### src/rtl/pwm_led_chaser.sv
`default_nettype none
// ============================================================================
// Module      : pwm_led_chaser
// Description : Parametrised PWM LED chaser. Each of N_LEDS channels has a
//               stored duty level. A shared free-running PWM counter is
//               compared against every duty level. Every STEP_TICKS enabled
//               clocks the duty profile is rotated one position, which makes
//               a brightness gradient move along the LEDs.
// Revision    : 1.0 - initial release
// ----------------------------------------------------------------------------
// Parameters
//   N_LEDS      number of LED channels (>= 2)
//   PWM_PERIOD  PWM frame length in clocks (>= 2); duty range 0..PWM_PERIOD
//   STEP_TICKS  enabled clocks between profile rotations (>= 1)
// Ports
//   clk      in   system clock
//   rst      in   synchronous active-high reset
//   en       in   1 = rotation advances, 0 = profile frozen (PWM keeps running)
//   sentido  in   rotate-mode direction: 1 = toward index 0,
//                 0 = toward index N_LEDS-1
//   mode     in   0 = rotate, 1 = bounce
//   led      out  registered PWM outputs, one per channel
//   step_o   out  registered one-cycle strobe after each rotation
// Build option
//   PWM_LED_GAMMA_EN  when defined, each channel compares against the
//                     gamma-corrected level (duty*duty)/PWM_PERIOD instead of
//                     the raw duty. Stored duties and rotation are unchanged.
// ============================================================================
module pwm_led_chaser #(
  parameter int N_LEDS     = 10,
  parameter int PWM_PERIOD = 100,
  parameter int STEP_TICKS = 25_000_000
) (
  input  logic              clk,
  input  logic              rst,
  input  logic              en,
  input  logic              sentido,
  input  logic              mode,
  output logic [N_LEDS-1:0] led,
  output logic              step_o
);

  localparam int PWM_W  = $clog2(PWM_PERIOD + 1);
  localparam int STEP_W = (STEP_TICKS > 1) ? $clog2(STEP_TICKS) : 1;
  // The bounce counter only ever reaches N_LEDS-2.
  localparam int BCNT_W = (N_LEDS > 2) ? $clog2(N_LEDS - 1) : 1;

  localparam logic [PWM_W-1:0]  c_pwm_last  = PWM_W'(PWM_PERIOD - 1);
  localparam logic [STEP_W-1:0] c_step_last = STEP_W'(STEP_TICKS - 1);
  localparam logic [BCNT_W-1:0] c_bcnt_last = BCNT_W'(N_LEDS - 2);

  // --------------------------------------------------------------------------
  // State
  // --------------------------------------------------------------------------
  logic [PWM_W-1:0]  r_duty [N_LEDS];
  logic [PWM_W-1:0]  r_pwm_cnt;
  logic [STEP_W-1:0] r_step_cnt;
  logic              r_dir;
  logic [BCNT_W-1:0] r_bcnt;

  // --------------------------------------------------------------------------
  // Combinational
  // --------------------------------------------------------------------------
  logic              w_step;
  logic              w_rot_dir;
  logic              w_dir_nxt;
  logic [BCNT_W-1:0] w_bcnt_nxt;
  logic [PWM_W-1:0]  w_duty_rot [N_LEDS];
  logic [N_LEDS-1:0] w_on;

  assign w_step = en && (r_step_cnt == c_step_last);

  // Rotate mode follows the live sentido input; bounce mode keeps its own
  // direction and ignores sentido.
  assign w_rot_dir = mode ? r_dir : sentido;

  always_comb begin
    w_dir_nxt  = r_dir;
    w_bcnt_nxt = r_bcnt;
    if (w_step) begin
      if (mode) begin
        // Reverse after N_LEDS-1 steps. The rotation on this edge still uses
        // the old direction; the flip applies from the next step onward.
        if (r_bcnt == c_bcnt_last) begin
          w_bcnt_nxt = '0;
          w_dir_nxt  = ~r_dir;
        end else begin
          w_bcnt_nxt = r_bcnt + BCNT_W'(1);
        end
      end else begin
        // Remember the rotate direction so a later switch to bounce starts
        // from it.
        w_dir_nxt  = sentido;
        w_bcnt_nxt = '0;
      end
    end
  end

  // Rotated profile: dir=1 pulls from the higher index (pattern moves toward
  // index 0), dir=0 pulls from the lower index; both wrap around.
  for (genvar j = 0; j < N_LEDS; j++) begin : g_rot
    localparam int c_up = (j + 1) % N_LEDS;
    localparam int c_dn = (j + N_LEDS - 1) % N_LEDS;
    assign w_duty_rot[j] = w_rot_dir ? r_duty[c_up] : r_duty[c_dn];
  end

  // Per-channel compare against the PWM counter.
  for (genvar i = 0; i < N_LEDS; i++) begin : g_cmp
`ifdef PWM_LED_GAMMA_EN
    localparam logic [2*PWM_W-1:0] c_period_w2 = (2*PWM_W)'(PWM_PERIOD);
    logic [2*PWM_W-1:0] w_duty_w2;
    logic [2*PWM_W-1:0] w_sq;
    logic [2*PWM_W-1:0] w_gamma;
    assign w_duty_w2 = {{PWM_W{1'b0}}, r_duty[i]};
    assign w_sq      = w_duty_w2 * w_duty_w2;
    // Quotient never exceeds PWM_PERIOD, so comparing in the wide domain
    // is exact and avoids a truncating slice.
    assign w_gamma   = w_sq / c_period_w2;
    assign w_on[i]   = ({{PWM_W{1'b0}}, r_pwm_cnt} < w_gamma);
`else
    assign w_on[i]   = (r_pwm_cnt < r_duty[i]);
`endif
  end

  // --------------------------------------------------------------------------
  // Sequential
  // --------------------------------------------------------------------------
  always_ff @(posedge clk) begin
    if (rst) begin
      for (int i = 0; i < N_LEDS; i++) begin
        r_duty[i] <= PWM_W'((i * PWM_PERIOD) / N_LEDS);
      end
      r_pwm_cnt  <= '0;
      r_step_cnt <= '0;
      r_dir      <= 1'b1;
      r_bcnt     <= '0;
      led        <= '0;
      step_o     <= 1'b0;
    end else begin
      led    <= w_on;
      step_o <= w_step;

      r_pwm_cnt <= (r_pwm_cnt == c_pwm_last) ? '0 : r_pwm_cnt + PWM_W'(1);

      // Counter holds while disabled, so a step that was due when en fell
      // fires on the first enabled edge.
      if (w_step) begin
        r_step_cnt <= '0;
      end else if (en) begin
        r_step_cnt <= r_step_cnt + STEP_W'(1);
      end

      r_dir  <= w_dir_nxt;
      r_bcnt <= w_bcnt_nxt;

      if (w_step) begin
        for (int i = 0; i < N_LEDS; i++) begin
          r_duty[i] <= w_duty_rot[i];
        end
      end
    end
  end

endmodule
`default_nettype wire

### config.mk
export PLATFORM = ihp-sg13g2
export DESIGN_NAME = pwm_led_chaser
export DESIGN_NICKNAME = d
export VERILOG_FILES = /design/src/rtl/pwm_led_chaser.sv
export SDC_FILE = /design/constraint.sdc
export NUM_CORES = 1
export LEC_CHECK = 0
export CAP_MARGIN = 20
export CORE_MARGIN = 20
export CORE_UTILIZATION = 45
export DETAILED_ROUTE_END_ITERATION = 16
export DONT_BUFFER_PORTS = 1
export SYNTH_ARGS = -nofsm -noshare
export SYNTH_HDL_FRONTEND = slang
export SYNTH_SLANG_ARGS = --single-unit
### constraint.sdc
create_clock -name clk -period 1.4 [get_ports clk]
set_input_delay 0.07 -clock clk [delete_from_list [all_inputs] [get_ports clk]]
set_output_delay 0.07 -clock clk [all_outputs]
set_load 0.02 [all_outputs]
==> results of run 1 <==
-- worst min-delay path, cell delays in order --
cell and delay, ns:
nand4_1 0.04, nor4_2 0.05, buf_4 0.10, nand3_1 0.06
o21ai_1 0.06
-- cell families (layout without fill, tap and decap cells) --
logic type      count (synthesis)  in the layout  synth area share, %
simple gates                  383            383                25.16
flops                         118            118                45.46
buf+inv                        84            199                5.908
other cells                     1            118              0.05708
mux                            58             58                8.276
compound gates                159            159                12.17
xor+xnor                       26             26                2.968
-- registers in the layout, indices dropped and copies added, names as in the netlist --
register and cells:
r_bcnt 4, step_o 1, r_duty 70, r_dir 1
led 10, r_pwm_cnt 7, r_step_cnt 25
-- what timing repair did --
action / in CTS / in global routing
gates cloned: 0 / 0
hold endpoints to repair: 69 / 54
gates resized for setup: 3 / 29
hold buffers: 19 / 3
setup endpoints to repair: 9 / 96
setup buffers: 1 / 4
pin swaps: 3 / 14
-- cells in the final DEF (no fill, tap or decap), drive strengths merged, types with 3 or more instances in the layout --
cell	instances
nand4	21
a21o	5
nor2	98
and4	7
or4	3
mux2	58
o21ai	73
nor4	9
xor2	14
nand3	18
nor3	5
a221oi	13
tiehi	118
nand2b	41
nor2b	21
and2	8
inv	32
a22oi	6
dfrbpq	118
buf	147
nand2	138
a21oi	62
or2	12
dlygate4sd3	20
xnor2	12
-- worst min path at each step --
stage,end,slack (ns),from,cells past startpoint
floorplan,r_step_cnt[0]$_SDFFE_PP0P_,0.19,en,2
global placement,r_bcnt[2]$_SDFFE_PP0P_,0.15,rst,1
detailed placement,r_pwm_cnt[0]$_SDFF_PP0_,0.15,rst,1
CTS,r_bcnt[2]$_SDFFE_PP0P_,-0.24,rst,1
global route,r_step_cnt[20]$_SDFFE_PP0P_,0.05,en,5
finish,r_step_cnt[20]$_SDFFE_PP0P_,0.06,en,5
-- metrics by stage --
stage | instance area, um2 | setup TNS (ns) | power (mW) | instances | utilization [%]
after global routing | 15940 | -0.4298 | 9.862 | 1061 | 58.53
after detailed placement | 13790 | -0.04804 | 4.798 | 975 | 50.66
after global placement | 13790 | 0 | 4.796 | 974 | 50.64
after CTS | 15680 | 0 | 9.587 | 1054 | 57.57
final | 15940 | 0 | 9.574 | 1061 | 58.53
after floorplan | 13560 | 0 | 4.746 | 946 | -
-- routing by layer --
| metal | up-vias | GRT usage, % | share of wire, % |
|---|---|---|---|
| Metal5 | - | 0 | 0 |
| Metal4 | 0 | 0.1865 | 3.8 |
| Metal3 | 173 | 12.83 | 45 |
| Metal2 | 2653 | 18.82 | 51 |
| Metal1 | 3258 | - | - |
-- layout make-up --
class / count / area [um2]
sequential: 118 / 5788
multi-input combinational: 626 / 6198
timing repair buffer: 118 / 1415
clock inverter: 10 / 54.43
inverter: 22 / 119.8
tie: 118 / 856.4
clock buffer: 49 / 1504
fill: 1459 / 11290
-- power groups by stage --
stage	logic (mW)	registers (mW)	clock network [mW]
after global placement	0.265	4.53	0
after CTS	0.292	4.50	4.80
after global routing	0.366	4.50	5.00
after detailed placement	0.267	4.53	0
final	0.333	4.50	4.74
after floorplan	0.223	4.52	0
==> metrics.csv, run 1 <==
stage,metric,value,unit
grt,grt.total_usage,7.798,%
placed_design,place_hpwl,17.03,mm
detailed_routing,via_count,6084,
cells_and_area,fin_nets,1058,
sta,rsz0062_at_grt,true,
power,clockPowerShare,49.5,%
floorplanning,nWellTaps,0,
critical_path,cp.required,1.64,ns
detailed_routing,dr.pass1.iters,4,
detailed_routing,drt-total-wl,24.99,mm
grt,grt_max_degree,72,
cts,cts.sinks,118,
power,combPwrFrac,3.5,%
floorplanning,rows,43,
power,powerDensity,600.8,nW/um2
placed_design,gp_congestion,0.4625,
synthesis,synth_common_cells,"nand2_1, dfrbpq_1, nor2_1",
sta,finalWorstSetupSlack,0.03591,ns
critical_path,worst_ep_arrival_time,1.60,ns
synthesis,synth.area.top_cells,"dfrbpq_1, mux2_1, nand2_1",
cts,htreeDepth,5,
cts,insertion_delay,0.37,ns
synthesis,syn-instance-count,829,
cts,clockBufferDepth,3,
synthesis,ys_seq_area_share,45.46,%
sta,period_share,97.43,%
synthesis,yosys.area.top_type_share,45.46,%
power,power.leakage,807.4,nW
detailed_routing,drt_iter0_drc,383,
synthesis,syn_area,12720,um2
critical_path,start_kind,flop,
placed_design,place_ws,-0.01339,ns
floorplanning,io_pins,16,
grt,grt_overflow,0,
sta,finalSetupViolations,0,
cts,numCtsBuffers,49,
power,irDropWorstVdd,11530,uV
grt,grt_pass1_wl,38.84,mm
power,p_sw,1.544,mW
grt,grt_pass1_vias,6073,
critical_path,path_common_cell,nand4_1,
cts,cts-root-buf,buf_8,
detailed_routing,wl_metal2,12.80,mm
sta,holdWs,0.05671,ns
critical_path,critPathKind,reg -> reg,
placed_design,portBuffers,0,
critical_path,startpoint,r_step_cnt[12]$_SDFFE_PP0P_,
floorplanning,core,27230,um2
power,switching_share,16.13,%
critical_path,slowest_delay,0.22,ns
detailed_routing,dr_wl_metal3,11.24,mm
critical_path,r2r-start,r_step_cnt[12]$_SDFFE_PP0P_,
critical_path,critical_path.max_fanout,6,
sta,hold_viol_final,0,
worst_hold_path,hold_path.class,in -> reg,
sta,drv_fanout,2,
sta,min_period,1.364,ns
floorplanning,start_util,46.70,%
synthesis,yosysMostFrequentCell,nand2_1,
status,outcome,"finished, violations left",
detailed_routing,dr_wl_metal4,949,um
synthesis,yosysWarnings,1,
critical_path,cp-endpoint,r_bcnt[0]$_SDFFE_PP0P_,
sta,skew,0.004350,ns
sta,fmax,733.1,MHz
critical_path,cp-end-kind,flop,
sta,slew_viol_final,0,
floorplanning,die_h,208.1,um
critical_path,path_delay_family,simple AND/OR/NAND/NOR gates,
floorplanning,die-area,43300,um2
critical_path,worst-path-buf-inv,2,
cts,cts_tree,done,
power,p_seq_share,47.0,%
cts,path_clk_slew,0.02,ns
cells_and_area,area_delta_synth_final,25.33,%
floorplanning,die_w,208.1,um
critical_path,path_cells,nand4_1 -> nor4_2 -> nand4_1 -> buf_1 -> buf_2 -> or3_1 -> a21oi_1,
synthesis,ys.flop_type,dfrbpq_1,
synthesis,yosysTopAreaCell,dfrbpq_1,
detailed_routing,wl_per_cell,23.55,um
critical_path,regToRegSetupSlack,0.04,ns
sta,max_slew_margin,87.31,%
critical_path,worst_path_max_delay_cell,nor4_2,
critical_path,reg2regPathDepth,7,
synthesis,synth_seq_cells,118,
critical_path,reg2reg_to,r_bcnt[0]$_SDFFE_PP0P_,
detailed_routing,drc,0,
detailed_routing,drtAntennaViolNets,0,
grt,antenna_found_initial,0,
cells_and_area,insertedDiodeCount,0,
synthesis,avgSynthCellArea,15.34,um2
cells_and_area,drive_gt1_share,10.27,%
synthesis,synth.distinct_cells,32,
status,violations,fanout limit,
job,max-cap-violations,0,
detailed_routing,vias_per_cell,5.734,
power,power.internal,8.028,mW
critical_path,path_depth,7,
sta,worst_pin_slew,0.3183,ns
Note: power is estimated with default switching activity, not from simulation.
==> inputs of run 2 (changes only) <==
--- a/config.mk
+++ b/config.mk
@@ -10,6 +10,7 @@
 export CORE_UTILIZATION = 45
 export DETAILED_ROUTE_END_ITERATION = 16
 export DONT_BUFFER_PORTS = 1
+export GPL_TIMING_DRIVEN = 0
 export SYNTH_ARGS = -nofsm -noshare
 export SYNTH_HDL_FRONTEND = slang
 export SYNTH_SLANG_ARGS = --single-unit
==> run 2 against run 1 <==
  * The flow still finishes with violations (fanout limit)
  * Sequential cell count unchanged
  * Via count up 6.1%
  * Non-clock buffer count up 20
  * First-iteration DRC count up 13%
  * Clock power about the same
  * Routed wire length up 20%
  * Final area up 4.0%
  * Critical endpoint is now r_bcnt[2]$_SDFFE_PP0P_
==> metrics.csv, run 2 (synthesized netlist as in run 1, its figures left out) <==
stage,metric,value,unit
status,outcome,"finished, violations left",
status,violations,fanout limit,
placed_design,placed_area,13930,um2
power,p_sw,1.600,mW
power,powerDensity,580.2,nW/um2
detailed_routing,drt-total-wl,29.91,mm
detailed_routing,dr.pass1.iters,4,
power,finalPower,9.618,mW
power,power.internal,8.018,mW
worst_hold_path,min_path_cells,5,
power,power.leakage,779.8,nW
detailed_routing,drt_iter0_drc,434,
grt,grt_pass1_vias,6171,
cells_and_area,final_util,60.88,%
critical_path,critPathKind,reg -> reg,
cts,cts-root-buf,buf_8,
critical_path,regToRegSetupSlack,0.01,ns
floorplanning,die_w,208.1,um
floorplanning,core,27230,um2
sta,slew_viol_final,0,
power,switching_share,16.63,%
grt,grt_pass1_wl,43.85,mm
cells_and_area,layout_commonest_cell,tiehi,
cells_and_area,area_delta_synth_final,30.38,%
floorplanning,io_pins,16,
job,max-cap-violations,0,
detailed_routing,drtAntennaViolNets,0,
floorplanning,nWellTaps,0,
worst_hold_path,min_to,r_step_cnt[24]$_SDFFE_PP0P_,
grt,grt.total_usage,9.216,%
grt,grt_max_degree,17,
sta,max_slew_margin,88.21,%
cells_and_area,final_cell_mix,"tiehi, nand2_1, dfrbpq_1, nor2_1, buf_1",
cells_and_area,insertedDiodeCount,0,
cts,insertion_delay,0.37,ns
floorplanning,die-area,43300,um2
cells_and_area,drive_gt1_share,16.28,%
sta,worst_pin_slew,0.2956,ns
critical_path,start_kind,flop,
critical_path,slowest_delay,0.19,ns
placed_design,gp_congestion,0.4625,
sta,drv_fanout,1,
critical_path,worst_ep_arrival_time,1.64,ns
critical_path,worst-path-buf-inv,4,
floorplanning,rows,43,
floorplanning,die_h,208.1,um
sta,rsz0062_at_grt,true,
critical_path,cp.required,1.64,ns
sta,skew,0.006596,ns
cells_and_area,fill_cells,1432,
power,p_seq_share,46.8,%
worst_hold_path,hold_path.class,in -> reg,
floorplanning,start_util,46.70,%
power,irDropWorstVdd,4894,uV
detailed_routing,via_count,6455,
sta,finalWorstSetupSlack,0.009751,ns
cts,cts_tree,done,
placed_design,place_ws,-0.7029,ns
grt,antenna_found_initial,0,
power,combPwrFrac,3.7,%
detailed_routing,wl_per_cell,27.67,um
critical_path,path_cells,and4_1 -> and4_1 -> buf_8 -> nand4_1 -> buf_4 -> buf_8 -> buf_16 -> or4_1 -> a21oi_2,
placed_design,portBuffers,0,
sta,min_period,1.390,ns
cts,clockBufferDepth,3,
grt,grt_overflow,0,
cells_and_area,reg_top3,"r_duty (70), r_step_cnt (25), led (10)",
sta,hold_viol_final,0,
placed_design,place_hpwl,21.82,mm
cells_and_area,design_area,16580,um2
cells_and_area,fin_nets,1078,
cts,path_clk_slew,0.02,ns
critical_path,path_delay_family,simple AND/OR/NAND/NOR gates,
cts,cts.sinks,118,
critical_path,reg2regPathDepth,9,
critical_path,worst_path_max_delay_cell,dfrbpq_2,
cts,numCtsBuffers,49,
worst_hold_path,hp-start,en,
cts,htreeDepth,5,
sta,fmax,719.3,MHz
sta,period_share,99.30,%
critical_path,reg2reg_to,r_bcnt[2]$_SDFFE_PP0P_,
detailed_routing,drc,0,
critical_path,critical_path.max_fanout,8,
detailed_routing,vias_per_cell,5.971,
critical_path,cp-end-kind,flop,
power,clockPowerShare,49.5,%
cells_and_area,largest_reg_flops,70,
critical_path,r2r-start,r_step_cnt[1]$_SDFFE_PP0P_,
cells_and_area,largest_register,r_duty,
sta,finalSetupViolations,0,
==> run 2: changes by cell type in the layout (fill, tap and decap cells not counted), sizes merged <==
cell / before / now
dlygate4sd3: 20 / 3
buf: 147 / 184
==> run 2: cell type report <==
type,instances,area [um2],share of cell area (%)
inverters,22,125.2,0.7552
multi-input cells,626,6405,38.63
clock inverters,10,54.43,0.3283
repair buffers,83,1114,6.720
flip-flops and latches,118,5797,34.97
clock buffers,49,1504,9.073
tie cells,118,856.4,5.166
plain buffers,55,722.1,4.356
==> run 2: power by group through the flow <==
stage                     Sequential [mW]  Clock (mW)  Combinational [mW]
final                                4.50        4.76               0.359
after global routing                 4.50        4.99               0.388
after CTS                            4.50        4.80               0.339
after detailed placement             4.53           0               0.321
after global placement               4.53           0               0.292
after floorplan                      4.52           0               0.223
==> run 2: layer usage <==
layer   global-route usage (%)  wire, um  vias up
Metal1                       -         -     3286
Metal3                   14.49     12940      225
Metal5                       0         0        -
Metal2                   22.74     15310     2944
Metal4                  0.5905      1655        0
==> run 2: worst max-delay path by stage <==
stage                                from                    endpoint  slack [ns]  depth (start not counted)
2_1_floorplan  r_step_cnt[0]$_SDFFE_PP0P_      r_bcnt[2]$_SDFFE_PP0P_        0.04                          9
3_3_place_gp   r_step_cnt[0]$_SDFFE_PP0P_      r_bcnt[2]$_SDFFE_PP0P_       -0.08                          9
3_5_place_dp   r_step_cnt[0]$_SDFFE_PP0P_  r_duty[5][3]$_SDFFCE_PN0P_       -0.70                         12
4_1_cts        r_step_cnt[0]$_SDFFE_PP0P_      r_bcnt[2]$_SDFFE_PP0P_       0.003                          9
5_1_grt        r_step_cnt[1]$_SDFFE_PP0P_      r_bcnt[2]$_SDFFE_PP0P_       -0.05                          9
6_report       r_step_cnt[1]$_SDFFE_PP0P_      r_bcnt[2]$_SDFFE_PP0P_        0.01                          9
==> run 2: worst min-delay path, cell delays in order <==
cell and delay, ns:
nand4_1 0.05, nor4_2 0.06, buf_1 0.09, nand4_1 0.07, o21ai_1 0.06
==> run 2: metrics by stage <==
| step | setup TNS (ns) | hold WS, ns | instances |
|---|---|---|---|
| after floorplan | 0 | 0.1918 | 946 |
| after global placement | -1.926 | 0.1988 | 946 |
| after global routing | -0.5546 | 0.08874 | 1081 |
| after CTS | 0 | 0.01714 | 1069 |
| final | 0 | 0.07408 | 1081 |
| after detailed placement | -45.36 | 0.1992 | 996 |
==> run 2: timing repair <==
item	in CTS	in global routing
hold buffers	3	0
pin swaps	10	45
hold endpoints to repair	5	0
setup buffers	13	17
setup endpoints to repair	99	84
resized for setup	69	89
==> inputs of run 3 (changes only) <==
--- a/config.mk
+++ b/config.mk
@@ -6,6 +6,7 @@
 export NUM_CORES = 1
 export LEC_CHECK = 0
 export CAP_MARGIN = 20
+export CORE_ASPECT_RATIO = 0.7
 export CORE_MARGIN = 20
 export CORE_UTILIZATION = 45
 export DETAILED_ROUTE_END_ITERATION = 16
==> run 3 against run 2 <==
  * The flow finishes with violations (fanout limit, setup timing)
  * Register-to-register slack got worse by 0.02 ns
  * Sequential share of layout area is 0.27 points lower
  * Core utilization is 0.32 points higher
  * Clock skew up 0.0047 ns
  * Sequential power is essentially flat
  * Final area rose by 0.80%
  * Total power up 0.31%
  * Global-route usage down 0.093 points
  * Die area grew 0.50%
  * Sequential cell count did not move
  * Worst hold slack lost 0.024 ns
  * Critical endpoint unchanged
  * Largest cell class unchanged
  * Largest power group unchanged
==> metrics.csv, run 3 (synthesized netlist as in run 1, its figures left out) <==
stage,metric,value,unit
status,outcome,"finished, violations left",
status,violations,"fanout limit, setup timing",
power,powerDensity,577.4,nW/um2
power,power.leakage,784.1,nW
detailed_routing,drtAntennaViolNets,0,
sta,hold_viol_final,0,
cts,htreeDepth,5,
sta,min_period,1.411,ns
cells_and_area,final_cell_mix,"tiehi, nand2_1, dfrbpq_1, nor2_1, buf_1",
detailed_routing,drt-total-wl,30.73,mm
grt,antenna_found_initial,0,
placed_design,placed_area,13930,um2
grt,grt_overflow,0,
critical_path,cp-end-kind,flop,
detailed_routing,drt_iter0_drc,369,
cells_and_area,largest_reg_flops,70,
critical_path,regToRegSetupSlack,-0.01,ns
floorplanning,nWellTaps,0,
critical_path,r2r-start,r_step_cnt[0]$_SDFFE_PP0P_,
critical_path,slowest_delay,0.20,ns
grt,grt_max_degree,17,
critical_path,path_common_cell,buf_8,
cts,clockBufferDepth,3,
cells_and_area,layout_commonest_cell,tiehi,
job,max-cap-violations,0,
cells_and_area,insertedDiodeCount,0,
critical_path,reg2regPathDepth,9,
placed_design,place_ws,-0.7221,ns
detailed_routing,dr.pass1.iters,5,
sta,max_slew_margin,88.28,%
cts,cts.sinks,118,
critical_path,path_delay_family,simple AND/OR/NAND/NOR gates,
sta,period_share,100.8,%
worst_hold_path,hold_path.class,in -> reg,
sta,finalSetupViolations,3,
detailed_routing,wl_per_cell,28.37,um
grt,grt.total_usage,9.123,%
cts,cts-root-buf,buf_8,
cts,path_clk_slew,0.03,ns
floorplanning,rows,36,
cells_and_area,reg_top3,"r_duty (70), r_step_cnt (25), led (10)",
power,irDropWorstVdd,20200,uV
worst_hold_path,min_path_cells,4,
floorplanning,die_h,180.6,um
sta,setup_tns,-0.02204,ns
worst_hold_path,hp-start,mode,
sta,drv_fanout,1,
floorplanning,die_w,240.9,um
critical_path,reg2reg_to,r_bcnt[2]$_SDFFE_PP0P_,
cells_and_area,largest_register,r_duty,
cells_and_area,fin_nets,1080,
detailed_routing,vias_per_cell,5.948,
cells_and_area,design_area,16710,um2
critical_path,cp.required,1.64,ns
cells_and_area,area_delta_synth_final,31.42,%
critical_path,critPathKind,reg -> reg,
cts,numCtsBuffers,49,
critical_path,worst_path_max_delay_cell,dfrbpq_2,
sta,slew_viol_final,0,
cells_and_area,final_util,61.20,%
sta,rsz0062_at_grt,true,
detailed_routing,via_count,6442,
floorplanning,start_util,46.57,%
placed_design,place_hpwl,22.01,mm
grt,grt_pass1_vias,6503,
critical_path,worst-path-buf-inv,4,
critical_path,start_kind,flop,
floorplanning,core,27300,um2
sta,finalWorstSetupSlack,-0.01070,ns
worst_hold_path,min_to,r_dir$_SDFFE_PP1P_,
critical_path,critical_path.max_fanout,6,
critical_path,worst_ep_arrival_time,1.65,ns
sta,skew,0.01127,ns
sta,fmax,708.9,MHz
critical_path,path_cells,and4_2 -> and4_1 -> buf_8 -> nand4_1 -> buf_4 -> buf_8 -> buf_16 -> or4_1 -> a21oi_2,
sta,worst_pin_slew,0.2939,ns
detailed_routing,drc,0,
floorplanning,die-area,43520,um2
cts,insertion_delay,0.37,ns
floorplanning,io_pins,16,
placed_design,gp_congestion,0.4657,
cts,cts_tree,done,
critical_path,startpoint,r_step_cnt[0]$_SDFFE_PP0P_,
grt,grt_pass1_wl,45.32,mm
cells_and_area,drive_gt1_share,18.84,%
placed_design,portBuffers,0,
==> run 3: cell types whose count changed in the layout (fill, tap and decap cells not counted), sizes merged <==
cell / change
buf: +2
==> run 3: layer usage <==
| metal | global-route usage [%] | up-vias | wire length [um] |
|---|---|---|---|
| Metal1 | - | 3289 | - |
| Metal2 | 18.86 | 2969 | 13950 |
| Metal4 | 0.09924 | 4 | 919 |
| Metal5 | 0 | - | 39 |
| Metal3 | 17.57 | 180 | 15820 |
==> run 3: worst max path at each step <==
stage               slack [ns]  cells past startpoint                    endpoint
global placement         -0.08                      9      r_bcnt[2]$_SDFFE_PP0P_
floorplan                 0.04                      9      r_bcnt[2]$_SDFFE_PP0P_
detailed placement       -0.72                     12  r_duty[0][0]$_SDFFCE_PN0P_
CTS                      -0.03                      9      r_bcnt[2]$_SDFFE_PP0P_
finish                   -0.01                      9      r_bcnt[2]$_SDFFE_PP0P_
global route             -0.11                      9      r_bcnt[2]$_SDFFE_PP0P_
==> run 3: timing repair <==
action,CTS,global route
pin swaps,36,38
hold endpoints to repair,6,0
hold buffers,3,0
endpoints found under the setup margin,101,99
setup buffers,19,19
resized for setup,113,64
gates cloned,0,0
==> run 3: final cells by class <==
type | count | area, um2
repair buffers | 87 | 1192
tie cells | 118 | 856.4
fillers | 1402 | 10590
plain buffers | 53 | 684.0
flip-flops and latches | 118 | 5799
clock inverters | 10 | 54.43
clock buffers | 49 | 1504
inverters | 22 | 125.2
multi-input cells | 626 | 6496
==> run 3: worst min-delay path: stages <==
cell and delay, ns:
buf_2 0.09, o21ai_1 0.08, or2_1 0.08, a22oi_1 0.05
==> run 3: through the flow <==
step | hold slack [ns] | cells | power, mW
after floorplan | 0.1918 | 946 | 4.746
after global placement | 0.2105 | 946 | 4.818
after detailed placement | 0.2095 | 996 | 4.842
after CTS | 0.02944 | 1072 | 9.641
after global routing | 0.05549 | 1083 | 9.863
final | 0.05041 | 1083 | 9.648
==> run 3: where the power goes <==
| group | switching, mW | internal [mW] |
|---|---|---|
| registers | 0.0215 | 4.48 |
| logic | 0.219 | 0.129 |
| clock network | 1.40 | 3.40 |
